`config.mk`:
```
export PLATFORM = asap7
export DESIGN_NAME = encod83_beh_flat
export DESIGN_NICKNAME = d
export VERILOG_FILES = /design/src/rtl/encod83_beh_if.sv /design/src/rtl/encod83_beh.sv /design/src/flat_wrapper.sv
export SDC_FILE = /design/constraint.sdc
export NUM_CORES = 1
export LEC_CHECK = 0
export BUFFER_PORTS_ARGS = -buffer_cell BUFx4_ASAP7_75t_R
export CORE_AREA = 2.5 2.5 6.6 6.8
export CORNER = TC
export CTS_CLUSTER_DIAMETER = 40
export CTS_CLUSTER_SIZE = 16
export DETAILED_ROUTE_END_ITERATION = 16
export DIE_AREA = 0 0 9.1 9.3
export GPL_TIMING_DRIVEN = 0
export SETUP_SLACK_MARGIN = 30.0
export SLEW_MARGIN = 20
export SYNTH_ARGS = -nofsm -noshare
export SYNTH_HDL_FRONTEND = slang
export SYNTH_SLANG_ARGS = --single-unit
```
`constraint.sdc`:
```
# times in ps, capacitances in fF
create_clock -name clk -period 180 [get_ports clk]
set_input_delay 9 -clock clk [delete_from_list [all_inputs] [get_ports clk]]
set_output_delay 9 -clock clk [all_outputs]
set_load 10 [all_outputs]
```
`src/rtl/encod83_beh_if.sv`:
```
`default_nettype none
// ============================================================================
// encod83_beh_if : request/result bundle for the 8-to-3 priority encoder
// Rev 1.0
// ============================================================================
interface encod83_beh_if;
    logic       en;
    logic [7:0] in;
    logic [2:0] out;
    logic       valid;
    logic       multi;

    modport master (
        output en,
        output in,
        input  out,
        input  valid,
        input  multi
    );

    modport slave (
        input  en,
        input  in,
        output out,
        output valid,
        output multi
    );
endinterface
`default_nettype wire

```
`src/rtl/encod83_beh.sv`:
```
`default_nettype none
// ============================================================================
// encod83_beh : registered 8-to-3 priority encoder with enable, valid and
//               multi-hot flags; one-cycle latency, one encode per clock
// Rev 1.0
// ============================================================================
module encod83_beh (
    input  wire logic    clk,
    input  wire logic    rst_n,
    encod83_beh_if.slave bus
);

    localparam logic [3:0] c_MULTI_MIN = 4'd2;

    logic [2:0] w_idx;
    logic [3:0] w_cnt;

    logic [2:0] out_d,   out_q;
    logic       valid_d, valid_q;
    logic       multi_d, multi_q;

    // Ascending scan: the last set bit seen wins, so in[7] has top priority.
    always_comb begin
        w_idx = 3'd0;
        w_cnt = 4'd0;
        for (int i = 0; i < 8; i++) begin
            if (bus.in[i]) begin
                w_idx = 3'(i);
                w_cnt = w_cnt + 4'd1;
            end
        end
    end

    always_comb begin
        out_d   = 3'd0;
        valid_d = 1'b0;
        multi_d = 1'b0;
        if (bus.en) begin
            out_d   = w_idx;
            valid_d = |bus.in;
            multi_d = (w_cnt >= c_MULTI_MIN);
        end
    end

    always_ff @(posedge clk) begin
        if (!rst_n) begin
            out_q   <= 3'd0;
            valid_q <= 1'b0;
            multi_q <= 1'b0;
        end else begin
            out_q   <= out_d;
            valid_q <= valid_d;
            multi_q <= multi_d;
        end
    end

    assign bus.out   = out_q;
    assign bus.valid = valid_q;
    assign bus.multi = multi_q;

endmodule
`default_nettype wire

```
`src/flat_wrapper.sv`:
```
// flat-port wrapper written by rule: the top's interface ports become plain ports
module encod83_beh_flat 
  (clk, rst_n, bus_en, bus_in, bus_out, bus_valid, bus_multi);
  encod83_beh_if bus_i ();
  input  wire logic clk;
  input  wire logic rst_n;
  input wire logic [$bits(bus_i.en)-1:0] bus_en;
  input wire logic [$bits(bus_i.in)-1:0] bus_in;
  output wire logic [$bits(bus_i.out)-1:0] bus_out;
  output wire logic [$bits(bus_i.valid)-1:0] bus_valid;
  output wire logic [$bits(bus_i.multi)-1:0] bus_multi;
  assign bus_i.en = bus_en;
  assign bus_i.in = bus_in;
  assign bus_out = bus_i.out;
  assign bus_valid = bus_i.valid;
  assign bus_multi = bus_i.multi;
  encod83_beh u_core (.clk(clk), .rst_n(rst_n), .bus(bus_i));
endmodule
```
==> results.yml, run 1 <==
finish:
  syn_to_final_growth_pct: 71.1
  post-route-util_pct: 39.6
  nets: 65
  drive_above_1_share_pct: 52.8
  antenna_cells: 0
  fin_cells: 83
drt:
  avgRoutedWirePerCell_um: 1.05
  drt_iter0_markers: 20
  drt-total-wl_um: 87
  vias: 307
  via_per_inst: 3.70
  drt_pass1_iterations: 2
  drcViolationCount: 0
  detail-route-antenna-nets: 0
floorplanning:
  fp.coreArea_um2: 16.4
  rows: 15
  start_util_pct: 23.1
  die_w_um: 9.10
  io-pin-count: 16
  dieArea_um2: 84.6
  fp.dieH_um: 9.30
run_status:
  status: "complete, no violations"
critical_path:
  cp_top_family: "flip-flops"
  path_cells: "INVx1, BUFx4"
  end_kind: "output port"
  crit_start: "u_core.bus.valid"
  cp_num_cells: 2
  cpPeakStageDelay_ps: 49
  crit_type: "flop to output port"
  worstPathMaxFanout: 1
  cp-start-kind: "flop"
  worst_ep_arrival_time_ps: 129
  path_buf_inv: 2
  endpoint: "bus_valid"
  cp_slowest_cell: "DFFHQNx1"
  cp_data_required_time_ps: 171
place:
  placed_cells: 79
  pre_cts_ws_ps: 18.0
  place_congestion: 0.450
  portBuffers: 15
  hpwlAfterDp_um: 84
sta:
  fmax_mhz: 7260
  fin_setup_tns_ps: 0
  rsz0062_at_grt: "no"
  period_needed_ps: 138
  setup_viol: 0
  layout_setup_ws_ps: 42.2
  period_share_pct: 76.5
  slew_violations: 0
  slew_headroom_pct: 90.3
  finalHoldViolCount: 0
  worstMarginPinSlew_ps: 31.0
synth:
  synth_area_um2: 3.79
  synth_nets: 45
  yosysTopAreaCell: "DFFHQNx1"
  netlist.area_leader.share_pct: 38.5
  synthCells: 34
  ys_types: 9
  postSynthAreaPerCell_um2: 0.112
  synth.ff_latch_count: 5
  ys_warn_count: 1
  yosys-top-cells-area: "DFFHQNx1 (38%), AO21x1 (14%), OA211x2 (12%)"
  synth_seq_area_share_pct: 38.5
power:
  peakVddDrop_mv: 2.79
  power.leakage_uw: 0.00533
  power.density_mw_per_mm2: 15000
global_routing:
  track_usage_pct: 1.49
  gr-total-overflow: 0
  grt_first_pass_wirelength_um: 144
  m4_usage_pct: 2.68
  grt_pass1_vias: 333
  use_m2_pct: 2.25
  grt_max_degree: 6
  grtUsagem3_pct: 1.57
  busiest_layer: "M4"
clock_network:
  cts_made_buffers: 3
  cts_resized: 0
  hold_buffers: 0
  h-tree-depth: 1
  clockBufferDepth: 2
  post-cts-setup-buffers: 0
  root_buffer: "BUFx2"
  clkSlewWorstSetupHoldPaths_ps: 11
  clock_sinks: 5
  cts_tree: "built"
flow_run:
  maxCapViolCount: 0
min_path:
  holdCritStartpoint: "bus_en"
  min_path_type: "input pin to flop"
-- final cells by class --
class / instances / area [µm²]
Timing Repair Buffer: 15 / 1.53
Sequential cell: 5 / 1.46
Inverter: 9 / 0.394
Tap cell: 30 / 0.875
Fill cell: 93 / 9.91
Multi-Input combinational cell: 20 / 1.94
Clock buffer: 4 / 0.292
-- through the flow --
stage | power (µW) | hold slack, ps | area, µm²
6_report | 97.1 | 1.21 | 6.49
3_3_place_gp | 63.4 | 39.1 | 6.20
5_1_grt | 101 | 0.385 | 6.49
2_1_floorplan | 51.4 | 10.9 | 3.79
4_1_cts | 98.1 | 0.274 | 6.49
3_5_place_dp | 63.5 | 39.6 | 6.20
-- power breakdown --
group          internal, µW  switching [µW]
combinational          13.7            13.6
clock                  22.2            12.5
sequential             34.6           0.464
-- per-layer routing --
metal  vias up  wire length, µm
M1         152                -
M2         129               28
M3          19               21
M4           7               29
M5           0                8
M6           0                0
M7           -                0
-- layout by cell type (no fill, tap or decap) --
cell type,netlist,final
OA211x2,4,4
BUFx2,0,4
OR3x1,3,3
AO21x1,6,6
BUFx4,0,15
AND3x1,2,2
OR2x2,2,2
MAJx2,1,1
OA21x2,2,2
DFFHQNx1,5,5
INVx1,9,9
-- kinds of logic (layout without fill, tap and decap cells) --
group           Yosys count  in the layout  share of synthesized area (%)
buf+inv                   9             28                           10.4
fa+ha+maj                 1              1                           3.46
compound gates           12             12                           31.5
simple gates              7              7                           16.2
flops                     5              5                           38.5
-- synthesized netlist by cell type --
cell,n
OA21x2,2
OR3x1,3
INVx1,9
MAJx2,1
OA211x2,4
OR2x2,2
DFFHQNx1,5
AND3x1,2
AO21x1,6
-- how the worst min path moves through the flow --
stage                         to  slack [ps]  cells after the start
2_1_floorplan  u_core.bus.out[0]          11                      1
3_3_place_gp   u_core.bus.out[0]          39                      2
3_5_place_dp   u_core.bus.out[0]          40                      2
4_1_cts        u_core.bus.out[0]         0.3                      2
5_1_grt        u_core.bus.out[0]         0.4                      2
6_report       u_core.bus.out[0]           1                      2
-- flip-flops by register name (all words and copies together), names as in the netlist --
signal	cells
u_core.bus.out	3
u_core.bus.multi	1
u_core.bus.valid	1
Power figures use the tool's default switching activity.
==> run 2, diff against run 1 <==
clock period = 120 ps   (was 180 ps; I/O delays follow)
==> run 2 against run 1 <==
Against the previous run:
- clock-buffer cell count did not move
- critical path type unchanged
- total power rose by 63%
- die area did not move
- final cell count rose by 4.8%
- clock power rose by 51%
- sequential cell count did not move
- the run now ends with negative setup slack unresolved
==> results.yml, run 2 (same netlist as run 1, synthesis figures left out) <==
run_status:
  status: "complete, but fails checks"
  failed_checks: "negative setup slack"
power:
  report.power.total_uw: 158
  peakVddDrop_mv: 4.74
  power.density_mw_per_mm2: 20400
  power.leakage_uw: 0.00757
global_routing:
  gr-total-overflow: 0
  track_usage_pct: 1.49
  grt_pass1_vias: 339
  grt_first_pass_wirelength_um: 143
  grt_max_degree: 6
floorplanning:
  dieArea_um2: 84.6
  die_w_um: 9.10
  start_util_pct: 23.1
  rows: 15
  io-pin-count: 16
  fp.coreArea_um2: 16.4
  fp.dieH_um: 9.30
sta:
  period_needed_ps: 127
  fmax_mhz: 7870
  slew_headroom_pct: 92.8
  rsz0062_at_grt: "yes"
  layout_setup_ws_ps: -7.04
  worst_hold_slack_ps: 3.68
  slew_violations: 0
  fin_setup_tns_ps: -33.3
  setup_viol: 5
  finalHoldViolCount: 0
  period_share_pct: 106
  worstMarginPinSlew_ps: 22.9
place:
  portBuffers: 15
  place_congestion: 0.456
  placed_area_um2: 6.33
  hpwlAfterDp_um: 84.9
  pre_cts_ws_ps: -38.6
flow_run:
  maxCapViolCount: 0
finish:
  drive_above_1_share_pct: 66.7
  largest_reg_flops: 3
  postLayoutCellArea_um2: 7.77
  nets: 69
  syn_to_final_growth_pct: 105
  layout_common_cells: "BUFx2 (7), AO21x1 (6), INVx2 (5), BUFx6f (5), DFFHQNx1 (5)"
  antenna_cells: 0
  final_common_cell: "BUFx2"
  fillers: 88
critical_path:
  cp_slowest_cell: "DFFHQNx1"
  worstPathMaxFanout: 1
  cpPeakStageDelay_ps: 51
  cp_top_family: "flip-flops"
  path_cells: "INVx2, BUFx6f"
  crit_type: "flop to output port"
  cp_data_required_time_ps: 114
  cp-start-kind: "flop"
  end_kind: "output port"
  path_buf_inv: 2
  worst_ep_arrival_time_ps: 121
clock_network:
  root_buffer: "BUFx2"
  cts_tree: "built"
  clockBufferDepth: 2
  clkSlewWorstSetupHoldPaths_ps: 12
  cts_made_buffers: 3
  clock_sinks: 5
  h-tree-depth: 1
drt:
  drt_iter0_markers: 4
  wl_m2_um: 26
  via_per_inst: 3.94
  drcViolationCount: 0
  drt_pass1_iterations: 2
  wl_m4_um: 23
  wl_m3_um: 36
  vias: 343
  drt-total-wl_um: 98
  detail-route-antenna-nets: 0
  avgRoutedWirePerCell_um: 1.13
min_path:
  min_path_type: "input pin to flop"
[run 2: path summary, 6_finish.rpt]
path	depth (start not counted)	from	slack [ps]	to
worst min-delay path	3	bus_in[7]	4	u_core.bus.out[0]
worst max-delay path	2	u_core.bus.valid	-7	bus_valid
[run 2: repair_timing]
item                                   CTS  global route
hold buffers                             3             0
pin swaps                                5             6
gates resized for setup                 22             2
setup endpoints to repair                8             7
endpoints found under the hold margin    2             0
gates cloned                             0             0
setup buffers                            1             0
[run 2: tightest hold or removal path, delay by kind of cell]
| kind | cells | cell delay, ps |
|---|---|---|
| AO/OA/AOI/OAI | 1 | 17 |
| buffers and inverters | 1 | 15 |
| AND/OR/NAND/NOR | 1 | 14 |
[run 2: layout make-up]
cell class / count / area [µm²] / area share (%)
Tap cell: 30 / 0.875 / 11.3
Multi-Input combinational cell: 20 / 2.03 / 26.1
Clock buffer: 4 / 0.292 / 3.75
Sequential cell: 5 / 1.46 / 18.8
Timing Repair Buffer: 19 / 2.60 / 33.4
Inverter: 9 / 0.525 / 6.75
[run 2: routing by layer]
layer | global-route usage [%] | share of wire, %
M7 | 0 | 0
M6 | 0 | 0
M5 | 1.67 | 11
M4 | 2.13 | 23
M2 | 1.83 | 27
M3 | 2.07 | 37
[run 2: stage by stage]
| step | util, % | cells |
|---|---|---|
| after floorplan | - | 34 |
| after global placement | 38.6 | 79 |
| after detailed placement | 38.6 | 79 |
| after CTS | 46.6 | 87 |
| after global routing | 47.4 | 87 |
| final | 47.4 | 87 |
[run 2: report_power, final]
part	internal, µW	leakage, µW	switching, µW
clock network	33.3	0.000273	19.0
logic	30.2	0.00616	22.6
registers	51.9	0.00113	1.29
==> run 3, diff against run 2 <==
SETUP_SLACK_MARGIN = 40.0   (was 30.0)
==> run 3 against run 2 <==
Against the previous run:
- the run still ends with negative setup slack unresolved
- worst setup slack lost 2.7 ps
- combinational power rose by 8.1%
- non-clock buffer count up 1
- maximum frequency down 2.1%
- design area up 6.4%
- hold slack better by 0.32 ps
- sequential cell count is the same
- via count grew 5.0%
- final cell count is 1.1% higher
==> results.yml, run 3 (same netlist as run 1, synthesis figures left out) <==
global_routing:
  busiest_layer: "M3"
  use_m2_pct: 2.12
  grt_max_degree: 6
  m4_usage_pct: 2.13
  grt_pass1_vias: 338
  grtUsagem3_pct: 2.29
  track_usage_pct: 1.49
  grt_first_pass_wirelength_um: 149
  gr-total-overflow: 0
sta:
  finalHoldViolCount: 0
  fmax_mhz: 7710
  worst_hold_slack_ps: 4.00
  period_needed_ps: 130
  layout_setup_ws_ps: -9.74
  setup_viol: 5
  fin_setup_tns_ps: -47.2
  period_share_pct: 108
  worstMarginPinSlew_ps: 28.3
  rsz0062_at_grt: "yes"
  slew_violations: 0
  slew_headroom_pct: 91.2
finish:
  fin_cells: 88
  fillers: 90
  largest_reg_flops: 3
  postLayoutCellArea_um2: 8.27
  syn_to_final_growth_pct: 118
  layout_common_cells: "BUFx6f (7), AO21x1 (6), BUFx2 (6)"
  antenna_cells: 0
  drive_above_1_share_pct: 69.0
  final_common_cell: "BUFx6f"
  nets: 70
drt:
  vias: 360
  drt_pass1_iterations: 1
  drcViolationCount: 0
  detail-route-antenna-nets: 0
  via_per_inst: 4.09
  avgRoutedWirePerCell_um: 1.08
  drt-total-wl_um: 95
  drt_iter0_markers: 0
place:
  place_congestion: 0.454
  placed_area_um2: 6.53
  placed_cells: 79
  portBuffers: 15
  hpwlAfterDp_um: 85.3
flow_run:
  maxCapViolCount: 0
critical_path:
  crit_type: "flop to output port"
  cp-start-kind: "flop"
  cp_slowest_cell: "DFFHQNx1"
  worstPathMaxFanout: 1
  path_cells: "INVx3, BUFx6f"
  cp_data_required_time_ps: 114
  worst_ep_arrival_time_ps: 124
  cpPeakStageDelay_ps: 55
  end_kind: "output port"
power:
  power.leakage_uw: 0.00848
  power.density_mw_per_mm2: 19700
  peakVddDrop_mv: 4.47
  report.power.total_uw: 163
clock_network:
  root_buffer: "BUFx2"
  clockBufferDepth: 2
  cts_tree: "built"
  cts_made_buffers: 3
  clkSlewWorstSetupHoldPaths_ps: 12
  h-tree-depth: 1
  clock_sinks: 5
run_status:
  failed_checks: "negative setup slack"
  status: "complete, but fails checks"
floorplanning:
  start_util_pct: 23.1
  rows: 15
  die_w_um: 9.10
  dieArea_um2: 84.6
  fp.coreArea_um2: 16.4
  fp.dieH_um: 9.30
  io-pin-count: 16
min_path:
  whs_path_depth: 3
  min_path_type: "input pin to flop"
  min_to: "u_core.bus.out[0]"
  holdCritStartpoint: "bus_in[7]"
run 3: stage by stage:
stage               utilization [%]  setup slack (ps)
floorplan                         -             -6.06
global placement               39.8             -40.1
detailed placement             39.8             -40.2
CTS                            48.2             -10.5
global route                   50.4             -13.7
finish                         50.4             -9.74
run 3: what timing repair did:
action                                  in CTS  in global routing
hold buffers                                 2                  0
setup buffers                                1                  2
pin swaps                                    8                  8
endpoints found under the setup margin       8                  9
resized for setup                           25                  4
hold endpoints to repair                     2                  0
run 3: layer usage:
layer	up-vias	part of all wire [%]	routed length, µm
M3	18	40	38
M7	-	0	0
M2	171	29	28
M6	0	0	0
M1	163	-	-
M5	0	6.3	6
M4	8	22	21
run 3: worst max path at each step:
stage	cells past startpoint	to	slack, ps	startpoint
after CTS	2	bus_out[1]	-11	u_core.bus.out[1]
after global routing	2	bus_out[0]	-14	u_core.bus.out[0]
after detailed placement	5	u_core.bus.multi	-40	bus_in[4]
after floorplan	4	u_core.bus.multi	-6	bus_in[0]
after global placement	5	u_core.bus.multi	-40	bus_in[4]
final	2	bus_multi	-10	u_core.bus.multi
run 3: critical path, delay by kind of cell, from the launching register on:
| kind | cells | cell delay (ps) |
|---|---|---|
| buffers and inverters | 2 | 32 |
| DFF | 1 | 55 |
run 3: cell type report:
| type | instances | area [µm²] | share of cell area, % |
|---|---|---|---|
| well taps | 30 | 0.875 | 10.6 |
| repair buffers | 20 | 2.97 | 36.0 |
| clock buffers | 4 | 0.292 | 3.53 |
| multi-input cells | 20 | 2.03 | 24.5 |
| inverters | 9 | 0.642 | 7.76 |
| flip-flops and latches | 5 | 1.46 | 17.6 |
run 3: report_power, final:
part	internal [µW]	leakage, µW	total (µW)	switching (µW)
logic	34.0	0.00707	57.1	23.1
registers	52.0	0.00113	53.8	1.90
clock network	33.3	0.000273	52.1	18.8
